`src/rtl/isa_tx_pkg.sv`:
```
// rtl/isa_tx_pkg.sv - shared FSM encoding, beat count and CRC-8 helper for isa_tx_link
package isa_tx_pkg;

  typedef enum logic [1:0] {
    ST_IDLE,
    ST_SYNC,
    ST_DATA,
    ST_CRC
  } tx_state_e;

  localparam logic [7:0] CRC8_POLY = 8'h07;

  function automatic int beats_for(input int lane_w);
    return 64 / lane_w;
  endfunction

  // MSB-first CRC-8, init 0, no reflection, no final XOR
  function automatic logic [7:0] crc8_64(input logic [63:0] word);
    logic [7:0] crc;
    crc = 8'h00;
    for (int i = 63; i >= 0; i--) begin
      if (crc[7] ^ word[i]) crc = {crc[6:0], 1'b0} ^ CRC8_POLY;
      else                  crc = {crc[6:0], 1'b0};
    end
    return crc;
  endfunction

endpackage

```
`src/rtl/isa_tx_fifo.sv`:
```
// rtl/isa_tx_fifo.sv - single-clock word FIFO with occupancy count
module isa_tx_fifo
  import isa_tx_pkg::*;
#(
  parameter int WIDTH = 64,
  parameter int DEPTH = 8,
  localparam int AW = $clog2(DEPTH)
) (
  input  logic             I_rd_clk,
  input  logic             I_rst_n,
  input  logic             push,
  input  logic [WIDTH-1:0] din,
  input  logic             pop,
  output logic [WIDTH-1:0] dout,
  output logic [AW:0]      count,
  output logic             full,
  output logic             empty
);

  logic [WIDTH-1:0] mem [DEPTH];
  logic [AW-1:0]    wr_ptr;
  logic [AW-1:0]    rd_ptr;
  logic             do_push;
  logic             do_pop;

  assign do_push = push && !full;
  assign do_pop  = pop && !empty;
  assign full    = (count == (AW+1)'(DEPTH));
  assign empty   = (count == '0);
  assign dout    = mem[rd_ptr];

  always_ff @(posedge I_rd_clk) begin
    if (do_push) mem[wr_ptr] <= din;
  end

  always_ff @(posedge I_rd_clk or negedge I_rst_n) begin
    if (!I_rst_n) begin
      wr_ptr <= '0;
      rd_ptr <= '0;
      count  <= '0;
    end else begin
      if (do_push) wr_ptr <= wr_ptr + AW'(1);
      if (do_pop)  rd_ptr <= rd_ptr + AW'(1);
      count <= count + (AW+1)'(do_push) - (AW+1)'(do_pop);
    end
  end

endmodule

```
`src/rtl/isa_tx_link.sv`:
```
// rtl/isa_tx_link.sv - buffers ISA decode words and serializes framed beats; ISA_TX_CRC8_EN adds a CRC beat
module isa_tx_link
  import isa_tx_pkg::*;
#(
  parameter int          LANE_W     = 16,
  parameter int          FIFO_DEPTH = 8,
  parameter logic [15:0] SYNC_WORD  = 16'hA55A
) (
  input  logic              I_rd_clk,
  input  logic              I_rst_n,
  input  logic [63:0]       I_tx_data,
  input  logic              I_tx_en,
  output logic              O_tx_ready,
  output logic [LANE_W-1:0] O_link_data,
  output logic              O_link_valid,
  input  logic              I_link_ready,
  output logic [31:0]       O_frame_cnt,
  output logic              O_ovf,
  output logic              O_busy
);

  localparam int                BEATS     = beats_for(LANE_W);
  localparam int                CW        = $clog2(FIFO_DEPTH) + 1;
  localparam logic [LANE_W-1:0] SYNC_BEAT = LANE_W'(SYNC_WORD);
  localparam logic [3:0]        LAST_IDX  = 4'(BEATS - 1);

  tx_state_e     state;
  logic [63:0]   shift;
  logic [63:0]   shift_nx;
  logic [63:0]   fifo_dout;
  logic [3:0]    beat_idx;
  logic [CW-1:0] fifo_count;
  logic [CW-1:0] cnt_next;
  logic          fifo_full;
  logic          fifo_empty;
  logic          push;
  logic          pop;
  logic          hs;
  logic          last_beat;
  logic          frame_end;
`ifdef ISA_TX_CRC8_EN
  logic [7:0]    crc;
`endif

  isa_tx_fifo #(
    .WIDTH (64),
    .DEPTH (FIFO_DEPTH)
  ) u_fifo (
    .I_rd_clk (I_rd_clk),
    .I_rst_n  (I_rst_n),
    .push     (push),
    .din      (I_tx_data),
    .pop      (pop),
    .dout     (fifo_dout),
    .count    (fifo_count),
    .full     (fifo_full),
    .empty    (fifo_empty)
  );

  always_comb begin
    push      = I_tx_en && !fifo_full;
    hs        = O_link_valid && I_link_ready;
    last_beat = (state == ST_DATA) && (beat_idx == LAST_IDX);
`ifdef ISA_TX_CRC8_EN
    frame_end = hs && (state == ST_CRC);
`else
    frame_end = hs && last_beat;
`endif
    // The next word is popped on the closing handshake so frames run back-to-back
    pop       = !fifo_empty && ((state == ST_IDLE) || frame_end);
    cnt_next  = fifo_count + CW'(push) - CW'(pop);
    shift_nx  = shift << LANE_W;
  end

  assign O_busy = (state != ST_IDLE) || !fifo_empty;

  // Ready looks at the next occupancy so one late strobe still finds a free slot
  always_ff @(posedge I_rd_clk or negedge I_rst_n) begin
    if (!I_rst_n) begin
      O_tx_ready <= 1'b1;
      O_ovf      <= 1'b0;
    end else begin
      O_tx_ready <= (cnt_next <= CW'(FIFO_DEPTH - 2));
      if (I_tx_en && fifo_full) O_ovf <= 1'b1;
    end
  end

  always_ff @(posedge I_rd_clk or negedge I_rst_n) begin
    if (!I_rst_n) begin
      state        <= ST_IDLE;
      shift        <= '0;
      beat_idx     <= '0;
      O_link_data  <= '0;
      O_link_valid <= 1'b0;
      O_frame_cnt  <= '0;
`ifdef ISA_TX_CRC8_EN
      crc          <= '0;
`endif
    end else begin
      if (pop) begin
        shift <= fifo_dout;
`ifdef ISA_TX_CRC8_EN
        crc   <= crc8_64(fifo_dout);
`endif
      end
      if (frame_end) begin
        O_frame_cnt <= O_frame_cnt + 32'd1;
        if (!fifo_empty) begin
          state       <= ST_SYNC;
          O_link_data <= SYNC_BEAT;
        end else begin
          state        <= ST_IDLE;
          O_link_valid <= 1'b0;
        end
      end else begin
        case (state)
          ST_IDLE: if (!fifo_empty) state <= ST_SYNC;
          ST_SYNC: begin
            if (!O_link_valid) begin
              O_link_valid <= 1'b1;
              O_link_data  <= SYNC_BEAT;
            end else if (I_link_ready) begin
              O_link_data <= shift[63 -: LANE_W];
              beat_idx    <= '0;
              state       <= ST_DATA;
            end
          end
          ST_DATA: begin
            if (hs) begin
`ifdef ISA_TX_CRC8_EN
              if (last_beat) begin
                O_link_data <= LANE_W'(crc);
                state       <= ST_CRC;
              end else
`endif
              begin
                shift       <= shift_nx;
                O_link_data <= shift_nx[63 -: LANE_W];
                beat_idx    <= beat_idx + 4'd1;
              end
            end
          end
          ST_CRC: ;
          default: state <= ST_IDLE;
        endcase
      end
    end
  end

endmodule

```
`config.mk`:
```
export PLATFORM = ihp-sg13g2
export DESIGN_NAME = isa_tx_link
export DESIGN_NICKNAME = d
export VERILOG_FILES = /design/src/rtl/isa_tx_pkg.sv /design/src/rtl/isa_tx_fifo.sv /design/src/rtl/isa_tx_link.sv
export SDC_FILE = /design/constraint.sdc
export NUM_CORES = 1
export LEC_CHECK = 0
export ABC_AREA = 1
export BUFFER_PORTS_ARGS = -buffer_cell sg13g2_buf_4
export CAP_MARGIN = 20
export CORE_MARGIN = 20
export CORE_UTILIZATION = 56
export CTS_BUF_LIST = sg13g2_buf_4
export DETAILED_ROUTE_END_ITERATION = 10
export PLACE_DENSITY = 0.8
export SLEW_MARGIN = 30
export SYNTH_ARGS = -nofsm -noshare
export SYNTH_HDL_FRONTEND = slang
export SYNTH_SLANG_ARGS = --single-unit
```
`constraint.sdc`:
```
create_clock -name I_rd_clk -period 1.64 [get_ports I_rd_clk]
set_input_delay 0.246 -clock I_rd_clk [delete_from_list [all_inputs] [get_ports I_rd_clk]]
set_output_delay 0.246 -clock I_rd_clk [all_outputs]
set_load 0.02 [all_outputs]
```
`ihp-sg13g2_excerpts/config.mk`:
```
# Some lines of ihp-sg13g2/config.mk
# A value set with ?= is a default, which the design's own settings replace.
export DONT_USE_CELLS += \
sg13g2_lgcp_1 \
sg13g2_sighold \
sg13g2_slgcp_1 \
sg13g2_dfrbp_2
export MIN_ROUTING_LAYER    ?= Metal2
export MAX_ROUTING_LAYER    ?= Metal5
```
`ihp-sg13g2_excerpts/tech.lef`:
```
# Some lines of ihp-sg13g2/lef/sg13g2_tech.lef
LAYER Metal2
  TYPE ROUTING ;
  DIRECTION VERTICAL ;
  PITCH 0.48 ;
  WIDTH 0.20 ;
END Metal2
LAYER Metal3
  TYPE ROUTING ;
  DIRECTION HORIZONTAL ;
  PITCH 0.42 ;
  WIDTH 0.20 ;
END Metal3
LAYER Metal4
  TYPE ROUTING ;
  DIRECTION VERTICAL ;
  PITCH 0.48 ;
  WIDTH 0.20 ;
END Metal4
LAYER Metal5
  TYPE ROUTING ;
  DIRECTION HORIZONTAL ;
  PITCH 0.42 ;
  WIDTH 0.20 ;
END Metal5
# Some lines of ihp-sg13g2/lef/sg13g2_stdcell.lef
SITE CoreSite
  CLASS CORE ;
  SIZE 0.48 BY 3.78 ;
END CoreSite
```
`ihp-sg13g2_excerpts/setRC.tcl`:
```
# Some lines of ihp-sg13g2/setRC.tcl
# kohm/um and pF/um, for estimates until the routed wires are extracted.
set_layer_rc -layer Metal2 -resistance 2.53519E-03 -capacitance 1.69121E-04
set_layer_rc -layer Metal3 -resistance 1.54329E-03 -capacitance 1.82832E-04
set_layer_rc -layer Metal4 -resistance 6.31424E-04 -capacitance 1.66454E-04
set_layer_rc -layer Metal5 -resistance 6.84051E-04 -capacitance 8.57431E-05
set_wire_rc -signal -resistance 2.07259E-03 -capacitance 1.73072E-04
set_wire_rc -clock -resistance 2.48603E-03 -capacitance 1.44812E-04
```
`ihp-sg13g2_excerpts/cells.lib`:
```
/* An excerpt, not the whole library; the values are those that the flow read. Cells: for some kinds
   of gate, the type with the most instances after synthesis of run 1. Some cells of the worst setup
   path after synthesis of run 1 are included. Delay tables are given for some arcs of that path,
   cut to the rows and columns near its slews and loads. Other cells, attributes and tables are
   omitted. */
/* ihp-sg13g2/lib/sg13g2_stdcell_typ_1p20V_25C.lib */
library (sg13g2_stdcell_typ_1p20V_25C) {
  delay_model : table_lookup;
  capacitive_load_unit (1,pf);
  leakage_power_unit : "1pW";
  time_unit : "1ns";
  voltage_unit : "1V";
  input_threshold_pct_fall : 50;
  input_threshold_pct_rise : 50;
  nom_temperature : 25;
  nom_voltage : 1.2;
  output_threshold_pct_fall : 50;
  output_threshold_pct_rise : 50;
  slew_lower_threshold_pct_fall : 20;
  slew_lower_threshold_pct_rise : 20;
  slew_upper_threshold_pct_fall : 80;
  slew_upper_threshold_pct_rise : 80;
  operating_conditions (sg13g2_stdcell_typ_1p20V_25C) {
    process : 1;
    temperature : 25;
    voltage : 1.2;
  }
  lu_table_template (TIMING_DELAY_7x7ds1) {
    variable_1 : input_net_transition;
    variable_2 : total_output_net_capacitance;
  }
  cell (sg13g2_a21oi_1) {
    area : 9.072;
    cell_leakage_power : 114.477;
    pin (Y) {
      direction : "output";
      function : "!((A1*A2)+B1)";
    }
    pin (A1) {
      direction : "input";
      capacitance : 0.00301392;
    }
    pin (A2) {
      direction : "input";
      capacitance : 0.00304949;
    }
    pin (B1) {
      direction : "input";
      capacitance : 0.00287829;
    }
  }
  cell (sg13g2_buf_2) {
    area : 9.072;
    pin (X) {
      direction : "output";
      function : "A";
      timing () {
        related_pin : "A";
        timing_sense : positive_unate;
        timing_type : combinational;
        cell_fall (TIMING_DELAY_7x7ds1) {
          index_1 ("0.0186, 0.0966");
          index_2 ("0.001, 0.0468");
          values ( \
            "0.0610477, 0.122568", \
            "0.0973287, 0.160149" \
          );
        }
      }
    }
    pin (A) {
      direction : "input";
      capacitance : 0.00261926;
    }
  }
  cell (sg13g2_buf_8) {
    area : 23.5872;
    pin (X) {
      direction : "output";
      function : "A";
      timing () {
        related_pin : "A";
        timing_sense : positive_unate;
        timing_type : combinational;
        cell_rise (TIMING_DELAY_7x7ds1) {
          index_1 ("0.0186, 0.0966, 0.174, 0.3294");
          index_2 ("0.001, 0.1872");
          values ( \
            "0.0558704, 0.128711", \
            "0.0936785, 0.167695", \
            "0.118276, 0.194256", \
            "0.153844, 0.234287" \
          );
        }
      }
    }
    pin (A) {
      direction : "input";
      capacitance : 0.00856578;
    }
  }
  cell (sg13g2_dfrbpq_1) {
    area : 48.9888;
    cell_leakage_power : 510.516;
    pin (Q) {
      direction : "output";
      function : "IQ";
      timing () {
        related_pin : "CLK";
        timing_sense : non_unate;
        timing_type : rising_edge;
        cell_rise (TIMING_DELAY_7x7ds1) {
          index_1 ("0.0186, 0.0966, 0.174");
          index_2 ("0.001, 0.0234, 0.039");
          values ( \
            "0.156312, 0.221556, 0.264872", \
            "0.193883, 0.259702, 0.303134", \
            "0.219552, 0.28525, 0.328671" \
          );
        }
      }
    }
    pin (CLK) {
      direction : "input";
      capacitance : 0.00276968;
    }
    pin (D) {
      direction : "input";
      capacitance : 0.00141962;
    }
    pin (RESET_B) {
      direction : "input";
      capacitance : 0.00508666;
    }
    ff (IQ,IQN) {
      clear : "RESET_B'";
      clocked_on : "CLK";
      next_state : "D";
    }
  }
  cell (sg13g2_nand2_1) {
    area : 7.2576;
    cell_leakage_power : 81.2456;
    pin (Y) {
      direction : "output";
      function : "!(A*B)";
    }
    pin (A) {
      direction : "input";
      capacitance : 0.00288593;
    }
    pin (B) {
      direction : "input";
      capacitance : 0.00297812;
    }
  }
  cell (sg13g2_nand2_2) {
    area : 10.8864;
    pin (Y) {
      direction : "output";
      function : "!(A*B)";
      timing () {
        related_pin : "A";
        timing_sense : negative_unate;
        timing_type : combinational;
        cell_fall (TIMING_DELAY_7x7ds1) {
          index_1 ("0.0186, 0.0966");
          index_2 ("0.001, 0.0468, 0.078");
          values ( \
            "0.027759, 0.128487, 0.194985", \
            "0.0486642, 0.169885, 0.237191" \
          );
        }
      }
    }
    pin (A) {
      direction : "input";
      capacitance : 0.00559162;
    }
    pin (B) {
      direction : "input";
      capacitance : 0.00571313;
    }
  }
  cell (sg13g2_nor2_2) {
    area : 10.8864;
    pin (Y) {
      direction : "output";
      function : "!(A+B)";
      timing () {
        related_pin : "A";
        timing_sense : negative_unate;
        timing_type : combinational;
        cell_rise (TIMING_DELAY_7x7ds1) {
          index_1 ("0.0186, 0.0966, 0.174");
          index_2 ("0.001, 0.0234, 0.039");
          values ( \
            "0.0393946, 0.106203, 0.15156", \
            "0.0627281, 0.136898, 0.183051", \
            "0.0745904, 0.16073, 0.209575" \
          );
        }
      }
    }
    pin (A) {
      direction : "input";
      capacitance : 0.00580332;
    }
    pin (B) {
      direction : "input";
      capacitance : 0.00560432;
    }
  }
  cell (sg13g2_o21ai_1) {
    area : 9.072;
    cell_leakage_power : 126.64;
    pin (Y) {
      direction : "output";
      function : "!((A1+A2)*B1)";
    }
    pin (A1) {
      direction : "input";
      capacitance : 0.00337155;
    }
    pin (A2) {
      direction : "input";
      capacitance : 0.0033406;
    }
    pin (B1) {
      direction : "input";
      capacitance : 0.00320963;
    }
  }
}
```
## Use of the excerpt's cells after synthesis of run 1

Instances and area:

| library cell | number | area (um^2) |
|---|---|---|
| dfrbpq_1 | 643 | 31499.8 |
| nand2_1 | 529 | 3839.3 |
| o21ai_1 | 463 | 4200.3 |
| a21oi_1 | 298 | 2703.5 |
| nand2_2 | 4 | 43.5 |
| buf_2 | 4 | 36.3 |
| buf_8 | 3 | 70.8 |
| nor2_2 | 1 | 10.9 |
| other types (21) | 1206 | 10136.5 |
| all cells | 3151 | 52540.9 |

## Slew, load and delay along the worst setup path after synthesis of run 1

No wires, ideal clock.

| start of the path | value |
|---|---|
| path type | reg2reg |
| launch clock arrival | 0.0000 ns |

Arcs:

| library cell | timing arc | edge in and out | input slew (ns) | fanout | load (pF) | cell delay (ns) |
|---|---|---|---|---|---|---|
| dfrbpq_1 | CLK->Q | rise->rise | 0.0000 | 2 | 0.0287 | 0.2272 |
| buf_8 | A->X | rise->rise | 0.1244 | 10 | 0.0329 | 0.1153 |
| nand2_2 | A->Y | rise->fall | 0.0344 | 3 | 0.0120 | 0.0571 |
| nor2_2 | A->Y | fall->rise | 0.0499 | 3 | 0.0118 | 0.0825 |
| nand2_2 | B->Y | rise->fall | 0.0685 | 1 | 0.0036 | 0.0548 |
| buf_4 | A->X | fall->fall | 0.0371 | 8 | 0.0282 | 0.0903 |
| nor3_2 | C->Y | fall->rise | 0.0367 | 3 | 0.0109 | 0.0969 |
| nand4_1 | A->Y | rise->fall | 0.1095 | 1 | 0.0026 | 0.0996 |
| buf_2 | A->X | fall->fall | 0.0805 | 3 | 0.0133 | 0.1066 |
| nor3_2 | C->Y | fall->rise | 0.0353 | 5 | 0.0169 | 0.1236 |
| nand4_1 | A->Y | rise->fall | 0.1416 | 1 | 0.0026 | 0.1077 |
| buf_2 | A->X | fall->fall | 0.0859 | 3 | 0.0133 | 0.1092 |
| nor3_2 | C->Y | fall->rise | 0.0355 | 6 | 0.0225 | 0.1494 |
| nand3_1 | A->Y | rise->fall | 0.1763 | 1 | 0.0028 | 0.0997 |
| nand2_1 | A->Y | fall->rise | 0.0754 | 1 | 0.0029 | 0.0449 |
| nand2_1 | A->Y | rise->fall | 0.0390 | 1 | 0.0014 | 0.0380 |

| end of the path | value |
|---|---|
| arrival | 1.6027 ns |
| required time | 1.5204 ns |
| path slack | -0.0824 ns |

==> results of run 1 <==
-- placed cells by master, fill, tap and decap left out, drive strengths merged, types with 9 or more instances in the layout --
cell type    Yosys  routed
a21o             9       9
a21oi          298     298
a221oi          57      57
a22oi           62      62
buf            237     697
dfrbpq         643     643
dlygate4sd3      0      65
inv            242     298
mux2            20      20
nand2          533     533
nand2b          97      97
nand3          198     198
nor2           216     216
nor3            19      19
o21ai          463     463
tiehi            1     512
xnor2           23      23
xor2             9       9
-- final cells by class --
class | count | area, um^2 | share of cell area, %
sequential | 643 | 31510 | 49.28
clock inverter | 56 | 339.3 | 0.5306
timing repair buffer | 633 | 7154 | 11.19
clock buffer | 129 | 1872 | 2.928
multi-input combinational | 2028 | 18020 | 28.18
inverter | 242 | 1330 | 2.080
tie | 512 | 3716 | 5.811
-- what timing repair did --
| action | in CTS | in global routing |
|---|---|---|
| hold buffers | 64 | 1 |
| setup buffers | 0 | 9 |
| gates resized for setup | 2 | 40 |
| setup endpoints to repair | 2 | 326 |
| hold endpoints to repair | 489 | 7 |
| pin swaps | 2 | 15 |
-- sequential cells by signal, summed over array words and instances (netlist names) --
| signal | cells |
|---|---|
| O_tx_ready | 1 |
| O_frame_cnt | 32 |
| u_fifo.count | 4 |
| u_fifo.rd_ptr | 3 |
| O_link_valid | 1 |
| beat_idx | 4 |
| u_fifo.mem | 512 |
| shift | 64 |
| O_link_data | 16 |
| O_ovf | 1 |
| u_fifo.wr_ptr | 3 |
| state | 2 |
-- per-stage QoR --
step / total power, mW / util [%]
finish: 56.28 / 69.16
global placement: 48.55 / 65.38
global route: 59.21 / 69.16
CTS: 55.98 / 68.92
floorplan: 42.61 / -
detailed placement: 49.28 / 65.38
-- kinds of logic after synthesis --
group / count (synthesis) / share of synthesized area [%]
xor gates and xnor gates: 32 / 0.8840
and+or+nand+nor: 1087 / 16.34
muxes: 20 / 0.6907
other: 1 / 0.01381
DFF: 643 / 59.95
buffers and inverters: 479 / 5.909
AOI/OAI and AO/OA: 889 / 16.21
-- worst min-delay path: cells and delay by family --
family / cells / cell delay, ps
buf+inv: 2 / 210
compound gates: 1 / 100
-- final timing paths --
check	start	endpoint
worst max-delay path	state[0]	O_frame_cnt[29]
worst min-delay path	I_tx_data[45]	u_fifo.mem[6][45]
worst max register to register	state[0]	O_frame_cnt[29]
worst min register to register	O_frame_cnt[31]	O_frame_cnt[31]
max in group asynchronous	I_rst_n	shift[55]
min in group asynchronous	I_rst_n	shift[62]
-- routing by layer --
metal | vias to the layer above | track usage (%) | wire, um | part of all wire, %
Metal1 | 12680 | - | - | -
Metal3 | 638 | 18.28 | 46770 | 44
Metal4 | 2 | 0.2732 | 4253 | 4.0
Metal5 | - | 0 | 9 | 0.0085
Metal2 | 10840 | 27.65 | 54530 | 52
-- power breakdown --
part           internal [mW]  total, mW  switching [mW]
Clock                   3.01       6.72            3.71
Sequential              30.8       33.0            2.27
Combinational           6.66       16.5            9.86
==> results by stage, run 1 <==
STA:
- The final max-slew violation count is 0.
- The number of max-fanout violations in the final report is 1.
- The count of final hold-check violations was 0.
- The worst path uses between 90% and 100% of the clock period.
- In the final timing run, aggregate negative setup slack is 0 ps.
- The tightest hold path in the finished design has a slack of 85.18 ps.
- The post-layout minimum cycle time is approximately 1600 ps.
- On the final layout, the worst clock skew is ~20 ps.
- Based on the critical path, the design can be clocked at up to 0.6233 GHz.
- Setup violations remaining at the end of the flow were counted as 0.
- Across all setup checks in the final design, the least slack found is roughly 36 ps.
- Setup repair after global routing could not meet its margin everywhere.
- The worst-margin pin slew is approximately 370 ps.
- Headroom to the max-slew limit came out at about 85%.

Logic synthesis:
- The proportion of synthesized chip area in sequential cells is 59.95%.
- For this run, the leading register cell type out of synthesis is dfrbpq_1.
- Synthesis handed over a netlist of between 3000 and 4000 instances.
- After synthesis the cells add up to 52540 um^2.
- Counting instances in the post-synthesis netlist gives the leading cell types as dfrbpq_1 (643), nand2_1 (529), o21ai_1 (463), a21oi_1 (298), inv_1 (240).
- The number of warnings issued by yosys is 1.
- The flop and latch count out of synthesis is 643.
- The share of Yosys cell area claimed by the top area cell type is between 50% and 60%.
- The dominant cell by count in the synthesized netlist is dfrbpq_1.
- The number of distinct library cell variants in the gate-level netlist after synthesis is 29.
- The most area-hungry cell type in the Yosys netlist is dfrbpq_1.
- By area the synthesized netlist is led by dfrbpq_1 (60%), o21ai_1 (8.0%), nand2_1 (7.3%).
- Averaged over all synthesized cells, the footprint is ~17 um^2.

Floorplanning:
- The die is 346.3 um wide.
- The starting density of the core is between 50% and 60%.
- The number of I/O pins is 120.
- In this run the vertical extent of the chip is around 350 um.
- After floorplanning, the core was divided into 80 placement rows.
- The floorplan core area is 92460 um^2.
- For this floorplan the total number of well-tap instances is 0.
- The floorplan step defined a die boundary enclosing 119900 um^2.

Critical path:
- The logic depth of the worst setup path including buffers is 11.
- The critical path goes through inv_4 > nand2_2 > nor2_2 > nand2_2 > nor3_2 > nand4_1 > nor3_2 > nand4_1 > nor3_2 > nand3_1 > a21oi_2.
- For the worst flop-to-flop path, the logic depth is 11.
- The top fanout value on the critical path is 6.
- The data arrival time of the critical path is between 2000 and 2500 ps.
- The buffers plus inverters on the worst setup path is 1.
- The required time reported for the critical path endpoint is 2040 ps.
- On the worst path, the slowest cell contributes a delay of about 220 ps.
- For this design, the slowest cell found on the critical path is nor3_2.
- The slack of the worst reg-to-reg path is approximately 36 ps.
- The cell repeated most along the worst path is nor3_2.
- The category of the most critical setup path is flop to flop.
- The dominant delay contributor by cell family on the critical path is simple AND/OR/NAND/NOR gates.
- The nature of the critical path endpoint is a flop.
- STA classifies the critical path startpoint as a flop.

Drt:
- The post-route DRC violation count is 0.
- Dividing the detail-routed wire length by the instance count gives 24.88 um.
- The post-route antenna net violation count is 0.
- The routed design has approximately 110 mm of wire.
- The detailed-route via count is around 24000.
- The routed via count divided by cell count is approximately 5.7.
- The first TritonRoute pass finished after 5 iterations.
- The detailed router finished its first iteration with around 1200 violations.

Min path:
- The number of cells traversed by the worst hold path is 3.
- The class of the worst hold path is input pin to flop.

Global route:
- The via count of the first global-routing pass is ~24000.
- For this run the aggregate overflow at the end of global routing stands at 0.
- The number of antenna violations at the first check in global routing is 0.
- The total track usage is between 10% and 20%.
- The largest net degree at the start of global routing is 17.
- The first global-routing pass estimated 164.1 mm of wire.

Power:
- Summed over all cells, the static leakage comes to about 2200 nW.
- The peak supply drop is between 20000 and 25000 uV.
- The power density over the cells is ~880 nW/um^2.

Placement:
- Once placement completed, the tool counted placed cells totaling 3984.
- Before CTS, the worst setup slack after placement is -54.81 ps.
- Once placement finished, the instance area stood at roughly 60000 um^2.
- In this run the tool buffered the top-level ports with about 120 buffer cells.
- The detailed placement HPWL is 80.92 mm.
- The global placer's final weighted congestion is ~0.51.

Layout:
- The share of post-route cells with drive strength above 1 is 11.10%.
- The layout has 4341 filler cells.
- The finished cells cover roughly 64000 um^2.
- For this run, the post-layout net count is between 4000 and 5000.
- The total inserted antenna cells is 0.
- The final non-filler cell total is about 4200.
- Relative to the synthesized area, the layout overhead comes to 21.70%.

Clock network:
- The cell sitting at the root of the clock tree is a buf_4.
- After clock tree synthesis, the clock-pin slew on the worst setup and hold paths is ~50 ps.
- The worst-case clock buffer depth is 3.
- Counting every sink on the clock net gives about 640.
- TritonCTS built the clock tree.
- The H-tree depth is 4.
- For the worst-skew pair, the clock arrives at the later sink with an insertion delay of 540 ps.
- The number of buffers created by CTS is around 130.

Job:
- The number of max-cap violations is 0.

Status:
- The flow ran to the end, but the final reports show violations.
- The checks that failed: max-fanout violations.
Note: power is estimated with default switching activity, not from simulation.
==> run 2: changes to the inputs <==
--- a/config.mk
+++ b/config.mk
@@ -11,8 +11,10 @@
 export CORE_MARGIN = 20
 export CORE_UTILIZATION = 56
 export CTS_BUF_LIST = sg13g2_buf_4
+export CTS_CLUSTER_DIAMETER = 60
 export DETAILED_ROUTE_END_ITERATION = 10
 export PLACE_DENSITY = 0.8
+export SETUP_SLACK_MARGIN = 0.5
 export SLEW_MARGIN = 30
 export SYNTH_ARGS = -nofsm -noshare
 export SYNTH_HDL_FRONTEND = slang
==> run 2 against run 1 <==
  * The flow finishes with violations (max-fanout violations, negative setup slack)
  * First-iteration DRC count up 47%
  * Via count up 6.7%
  * Flip-flop and latch count unchanged
  * Highest routed layer unchanged
==> results by stage, run 2 (same netlist as run 1, synthesis figures left out) <==
Min path:
- The capture endpoint of the worst hold path is beat_idx[0].
- The min-delay analysis places its worst path in the category input pin to flop.
- The worst hold path was traced through 6 stages.
- The origin of the worst min-delay path is I_link_ready.

Layout:
- In the layout the commonest cells are dfrbpq_1 (632), tiehi (512), o21ai_1 (463), nand2_1 (437), buf_1 (329).
- 0 antenna diodes ended up in the layout.
- The register with the highest flop count is u_fifo.mem.
- The number of nets in the finished design is 4383.
- Leaving out fill and tap cells, the most frequent cell in the layout is dfrbpq_1.
- From synthesis to final layout, the design area changed by 30.65%.
- The register with the most flip-flops in the layout has 512 of them.
- The post-route netlist has between 15 and 20% of its cells at a drive strength greater than 1.
- After the flow finishes, the layout carries non-filler instances totaling 4342.
- The largest registers in the layout are u_fifo.mem x512, shift x64, O_frame_cnt x32.

Placement:
- The count of buffers inserted at the top-level ports is about 120.
- Detailed placement finished with a half-perimeter wire length of 82.91 mm.
- In this run, placement finished with an instance count of 4006.
- The global placer's final weighted congestion is slightly above 0.5.

Status:
- The checks that failed: max-fanout violations, negative setup slack.
- The run finished, with violations left.

STA:
- The post-route clock skew is 40.85 ps.
- The worst hold slack across all endpoints is roughly 130 ps.
- Dividing the final minimum period by the clock period gives 108.1%.
- Derived from the worst setup path, the maximum achievable clock frequency is 0.5642 GHz.
- Once routing completed, OpenROAD measured the worst setup slack at -132.5 ps.
- Setup repair after global routing could not meet its margin everywhere.
- The final max-slew violation count is 0.
- The normalized max-slew margin is between 80% and 90%.
- The number of max-fanout violations in the final report is 1.
- The worst-margin pin slew is roughly 290 ps.
- The count of final hold-check violations is 0.
- After routing, the total negative slack on setup checks comes to -220.9 ps.
- For the finished layout, the period the worst path requires is 1772 ps.
- The final number of setup-violating endpoints is 9.

Critical path:
- The setup check on the worst reg-to-reg path leaves a slack of -130 ps.
- The nature of the critical path endpoint is a flop.
- The top fanout value on the critical path is 3.
- The delay of the slowest critical-path stage is between 200 and 250 ps.
- The depth of the worst register-to-register path is 18.
- At the worst endpoint, the arrival time is about 2200 ps.
- The cell with the largest stage delay on the worst path is dfrbpq_2.
- The worst setup path is launched from a flop.
- In this run the critical register-to-register path is launched from beat_idx[2].
- The buffers plus inverters on the worst setup path is 6.
- The worst reg2reg path endpoint is O_tx_ready.
- The dominant delay contributor by cell family on the critical path is simple AND/OR/NAND/NOR gates.
- The worst setup path is of the flop to flop kind.
- Traced cell by cell, the critical path runs through inv_2 > nand2_2 > nor2_2 > nand2_2 > buf_1 > buf_2 > o21ai_1 > buf_1 > buf_1 > buf_1 > nor2_2 > a21oi_2 > nor2_2 > nand2_2 > nand2_2 > xnor2_1 > nand3_1 > nand2b_1.
- Data on the critical path is required at its endpoint by approximately 2100 ps.

Clock network:
- The clock tree from TritonCTS is done.
- After clock tree synthesis, the clock-pin slew on the worst setup and hold paths is around 60 ps.
- The worst-case clock buffer depth is 3.
- In this run, CTS created clock tree buffers numbering 102.
- The number of sinks on the clock net is approximately 640.
- The cell at the root of the clock tree is buf_4.
- The later pin in the worst-skew pair is clocked with a latency of between 500 and 600 ps.
- The H-tree depth is 4.

Global route:
- The via count of the first global-routing pass is about 25000.
- The total overflow left after global routing is 0.
- Global routing used between 10% and 20% of the available tracks.
- The wire length of the first global-routing pass is approximately 170 mm.
- The number of antenna violations at the first check in global routing came to 1.
- The largest net degree at the start of global routing is 17.

Drt:
- After detailed routing, the average wire length per cell comes to about 27 um.
- The routed via count divided by cell count is slightly below 6.
- The first-pass iteration count of the detailed router is 5.
- The post-route DRC violation count is 0.
- The length of routed Metal3 wiring is slightly below 50 mm.
- The detailed-route via count is 25760.
- For this block, wires on Metal2 add up to between 60 and 70 mm.
- The detailed-routed wire length on Metal4 is between 7 and 8 mm.
- The post-route antenna net violation count is 0.
- The number of violations reported at the end of detailed-routing iteration 0 is between 1500 and 2000.
- The final routed wirelength across all metal layers is 118.0 mm.

Floorplanning:
- The die covers around 120000 um^2.
- The tap cell count is 0.
- The y dimension of the die is between 300 and 400 um.
- The number of I/O pins is 120.
- The standard-cell row count is 80.
- The width of the die is between 300 and 400 um.
- The initial utilization of the core area, before any placement, comes to a little under three fifths.
- The floorplan step defined a core boundary enclosing ~90000 um^2.

Power:
- The power density over the cells is around 870 nW/um^2.
- The peak supply drop is ~20000 uV.
- The analysis attributes to cell leakage a power of between 2000 and 2500 nW.
- The total power is around 60 mW.

Job:
- Max-cap violations in this run came to 0.
run 2: cell count changes in the layout (fill, tap and decap cells not counted), moves of 6 or more:
cell and delta:
buf_16 +73, nor2_2 +42, inv_4 +6, a21oi_1 -32, buf_4 -35, a21oi_2 +32, nand2_2 +85, inv_1 -43
buf_1 +52, nor2_1 -42, buf_8 +40, nand2_1 -85
run 2: worst max-delay path by stage:
stage	slack, ps	cells past startpoint	end	from
5_1_grt	-210	18	O_tx_ready	state[0]
2_1_floorplan	-50	16	O_frame_cnt[30]	state[1]
3_5_place_dp	-90	11	shift[30]	I_link_ready
4_1_cts	60	12	O_frame_cnt[28]	state[0]
6_report	-130	18	O_tx_ready	beat_idx[2]
3_3_place_gp	-50	11	shift[30]	I_link_ready
run 2: cell type report:
cell class	instances	area [um^2]
multi-input combinational	2028	18680
fill	3760	23810
clock buffer	113	1640
tie	512	3716
timing repair buffer	786	11590
inverter	242	1368
clock inverter	18	136.1
sequential	643	31520
run 2: worst reg2reg max path, delay by kind of cell, from the launching register on:
| kind | cells | stage delay (ps) |
|---|---|---|
| AOI/OAI and AO/OA | 2 | 190 |
| buffers and inverters | 6 | 460 |
| DFF | 1 | 210 |
| and+or+nand+nor | 9 | 650 |
| xor gates and xnor gates | 1 | 130 |
run 2: stage by stage:
stage	utilization [%]	setup slack, ps	instance area (um^2)
3_3_place_gp	65.50	-54.98	60570
4_1_cts	69.60	55.23	64350
5_1_grt	74.24	-211.5	68650
6_report	74.24	-132.5	68650
2_1_floorplan	-	-47.50	56790
3_5_place_dp	65.51	-93.03	60570
run 2: metal layers:
| metal | vias up | part of all wire, % | track usage [%] |
|---|---|---|---|
| Metal1 | 12910 | - | - |
| Metal2 | 11720 | 52 | 28.94 |
| Metal3 | 1123 | 42 | 18.62 |
| Metal4 | 12 | 6.3 | 0.3117 |
| Metal5 | - | 0.13 | 0.03945 |
run 2: what timing repair did:
action                                  4_1_cts  5_1_grt
pin swaps                                    18       52
resized for setup                            79      451
endpoints found under the hold margin       402        5
endpoints found under the setup margin      661      691
setup buffers                                63       75
hold buffers                                 66        1
run 2: power breakdown:
part           total [mW]  switching, mW  internal (mW)
clock network        6.21           3.61           2.60
logic                20.5           11.3           9.23
registers            33.2           2.49           30.7
==> run 3: changes to the inputs <==
--- a/config.mk
+++ b/config.mk
@@ -8,12 +8,13 @@
 export ABC_AREA = 1
 export BUFFER_PORTS_ARGS = -buffer_cell sg13g2_buf_4
 export CAP_MARGIN = 20
-export CORE_MARGIN = 20
+export CORE_MARGIN = 17
 export CORE_UTILIZATION = 56
 export CTS_BUF_LIST = sg13g2_buf_4
 export CTS_CLUSTER_DIAMETER = 60
 export DETAILED_ROUTE_END_ITERATION = 10
 export PLACE_DENSITY = 0.8
+export REMOVE_ABC_BUFFERS = 1
 export SETUP_SLACK_MARGIN = 0.5
 export SLEW_MARGIN = 30
 export SYNTH_ARGS = -nofsm -noshare
==> run 3 against run 2 <==
  * The flow still finishes with violations (max-fanout violations, negative setup slack)
  * Power up 9.4%
  * Fmax is 3.0% higher
  * Sequential share of layout area down 3.4 points
  * Global-route usage rose by 1.6 points
  * Critical path depth is the same
  * Clock skew shrank 14 ps
  * Worst hold slack lost 64 ps
  * Largest cell class unchanged
==> results by stage, run 3 (same netlist as run 1, synthesis figures left out) <==
Layout:
- The number of nets in the finished design is roughly 4400.
- Counting flops per register, the top entry is u_fifo.mem.
- The most common cell after layout, fill and taps aside is dfrbpq_1.
- The largest registers in the layout are u_fifo.mem x512, shift x64, O_frame_cnt x32.
- The repair_antennas step left the layout with diodes totalling 0.
- The fill cell instance count of the final layout is roughly 2800.
- Of the cells placed in the final design, the portion with a size suffix greater than 1 is between 20% and 30%.
- The library cells used most frequently in the layout, excluding fill and tap cells, are dfrbpq_1 (626), tiehi (512), o21ai_1 (463), nand2_1 (399), buf_4 (260).
- The register with the most flip-flops in the layout has between 500 and 600 of them.
- Compared with the post-synthesis result, the final layout area differs by 41.05%.

STA:
- The highest achievable clock rate is about 0.58 GHz.
- Setup slack on the critical path of the routed design comes to -80.87 ps.
- The number of max-fanout violations in the final report is 1.
- The post-layout minimum cycle time is 1721 ps.
- The worst-margin pin slew is 363.8 ps.
- The final number of setup-violating endpoints is 2.
- Setup repair after global routing could not meet its margin everywhere.
- The count of final hold-check violations is 0.
- On the final layout, the worst clock skew is ~26 ps.
- The ratio of final minimum period to clock period is 104.9%.
- Headroom to the max-slew limit came out at a little under nine tenths.
- The final max-slew violation count is 0.

Global route:
- The number of antenna violations at the first check in global routing is 1.
- The total track usage is around an eighth.
- The aggregate global routing overflow is 0.
- The via count of the first global-routing pass was approximately 26000.
- The wire length of the first global-routing pass is 183.2 mm.
- The largest net degree at the start of global routing is 17.

Power:
- VDD sags by at most around 25000 uV.
- Dividing total power by cell area gives a power density of roughly 880 nW/um^2.
- The analysis attributes to cell leakage a power of 1982 nW.
- The total power is approximately 66 mW.

Placement:
- Detailed placement finished with a half-perimeter wire length of 82.14 mm.
- The count of buffers inserted at the top-level ports is between 100 and 150.
- The worst setup timing slack at the placement stage is -0.3239 ps.
- The congestion estimate from routability-driven global placement came to approximately 0.46.

Critical path:
- For this run, the slowest stage of the critical path takes ~240 ps.
- The dominant delay contributor by cell family on the critical path is buffers and inverters.
- STA classifies the critical path endpoint as a flop.
- Data arrives at the worst endpoint at roughly 2200 ps.
- Together, buffers and inverters on the worst path number 14.
- The required time reported for the critical path endpoint is slightly above 2000 ps.
- The depth of the worst register-to-register path is 18.
- In this design, the critical path's most frequently occurring cell is buf_1.
- Among all stages on the critical path, the largest delay is contributed by dfrbpq_2.
- The signal on the critical path passes through buf_8 > inv_4 > buf_1 > buf_1 > buf_1 > buf_1 > buf_1 > buf_2 > buf_2 > buf_2 > buf_2 > buf_1 > buf_1 > buf_1 > o21ai_1 > o21ai_1 > xnor2_1 > nand2b_1.
- The category of the most critical setup path is flop to flop.
- The worst setup path is launched from a flop.
- Along the worst path, the maximum fanout reaches 2.
- The logic depth of the worst setup path including buffers is 18.

Floorplanning:
- The floorplan core area is between 90000 and 100000 um^2.
- The initial utilization of the core area, before any placement, comes to ~57%.
- The die is about 340 um tall.
- The standard-cell row count is 80.
- The number of I/O pins is 120.
- The width of the die is approximately 340 um.
- The die covers 115800 um^2.
- The tap cell count is 0.

Clock network:
- The cell at the root of the clock tree is buf_4.
- The worst-case clock buffer depth is 3.
- The clock network latency to the later pin of the worst-skew pair is around 560 ps.
- The clock tree from TritonCTS is done.
- The clock-pin slew of the registers on the worst-case setup and hold paths is around 60 ps.
- The number of buffers created by CTS is 100.
- The number of sinks on the clock net is around 640.
- CTS built an H-tree with a depth of 4.

Min path:
- Along the worst hold path, the cell count comes to 4.
- The class of the worst hold path is input pin to flop.

Drt:
- The detailed-routed wire length on Metal4 is 20.74 mm.
- In the routed design, unresolved DRC markers number 0.
- The number of violations reported at the end of detailed-routing iteration 0 is approximately 3300.
- After detailed routing, the number of vias per cell comes to 6.782.
- The length of routed Metal3 wiring is 56.86 mm.
- The detailed-route via count is 29690.
- The average detailed-routed wire length per instance is 34.69 um.
- The wire length on Metal2 is between 70 and 80 mm.
- The final routed wirelength across all metal layers is 151.9 mm.
- The post-route antenna net violation count is 0.
- The first-pass iteration count of the detailed router is 6.

Status:
- The checks that failed: max-fanout violations, negative setup slack.
- The flow ran to the end, but the final reports show violations.

Job:
- Max-cap violations in this run came to 0.
[run 3: cell types whose count changed in the layout (fill, tap and decap cells not counted), moves of 4 or more]
| cell | change |
|---|---|
| a21oi_1 | -54 |
| a21oi_2 | +54 |
| buf_1 | -89 |
| buf_16 | +108 |
| buf_8 | +19 |
| dfrbpq_1 | -6 |
| dfrbpq_2 | +6 |
| inv_1 | -4 |
| nand2_1 | -38 |
| nand2_2 | +38 |
| nor2_1 | -80 |
| nor2_2 | +80 |
| nor3_1 | -6 |
| nor3_2 | +6 |
[run 3: what timing repair did]
| item | in CTS | in global routing |
|---|---|---|
| hold endpoints to repair | 359 | 3 |
| setup endpoints to repair | 674 | 687 |
| setup buffers | 137 | 58 |
| gates resized for setup | 468 | 594 |
| pin swaps | 38 | 60 |
| hold buffers | 65 | 2 |
[run 3: report_power, final]
part | internal [mW] | switching, mW
registers | 30.7 | 2.97
clock network | 2.58 | 3.85
logic | 11.7 | 13.7
[run 3: layout make-up]
cell class / count / area [um^2] / share of cell area [%]
tie cells: 512 / 3716 / 5.014
clock buffers: 113 / 1640 / 2.213
clock inverters: 12 / 85.28 / 0.1151
multi-input cells: 2028 / 19440 / 26.23
repair buffers: 828 / 16330 / 22.04
inverters: 242 / 1368 / 1.846
flip-flops and latches: 643 / 31530 / 42.54
[run 3: final timing paths]
check / start / end / slack, ps
min in group asynchronous: I_rst_n / shift[46] / 310
max in group asynchronous: I_rst_n / shift[60] / 670
max: u_fifo.count[2] / O_tx_ready / -80
min reg2reg: u_fifo.mem[0][11] / u_fifo.mem[0][11] / 290
max reg2reg: u_fifo.count[2] / O_tx_ready / -80
min: I_link_ready / state[1] / 60
[run 3: layer usage]
layer	global-route usage (%)	vias up	share of wire [%]
Metal4	0.8124	59	14
Metal1	-	13030	-
Metal5	0.02636	-	0.36
Metal3	19.72	2495	37
Metal2	34.19	14110	49
[run 3: through the flow]
stage / hold WS [ps] / TNS (ps) / area, um^2 / instances / utilization (%)
floorplan: 265.7 / -1303990 / 54470 / 3425 / -
global placement: 272.5 / 0 / 60780 / 3991 / 65.74
detailed placement: 277.0 / -0.3239 / 60780 / 3991 / 65.74
CTS: 8.702 / 0 / 68530 / 4318 / 74.12
global route: 3.665 / -636.2 / 74110 / 4378 / 80.16
finish: 64.26 / -123.7 / 74110 / 4378 / 80.16
[run 3: worst register-to-register path, stage by stage (launching register included)]
cell	delay, ps
dfrbpq_2	240
buf_8	100
inv_4	30
buf_1	70
buf_1	80
buf_1	70
buf_1	60
buf_1	70
buf_2	80
buf_2	70
buf_2	70
buf_2	70
buf_1	70
buf_1	80
buf_1	70
o21ai_1	60
o21ai_1	80
xnor2_1	120
nand2b_1	120
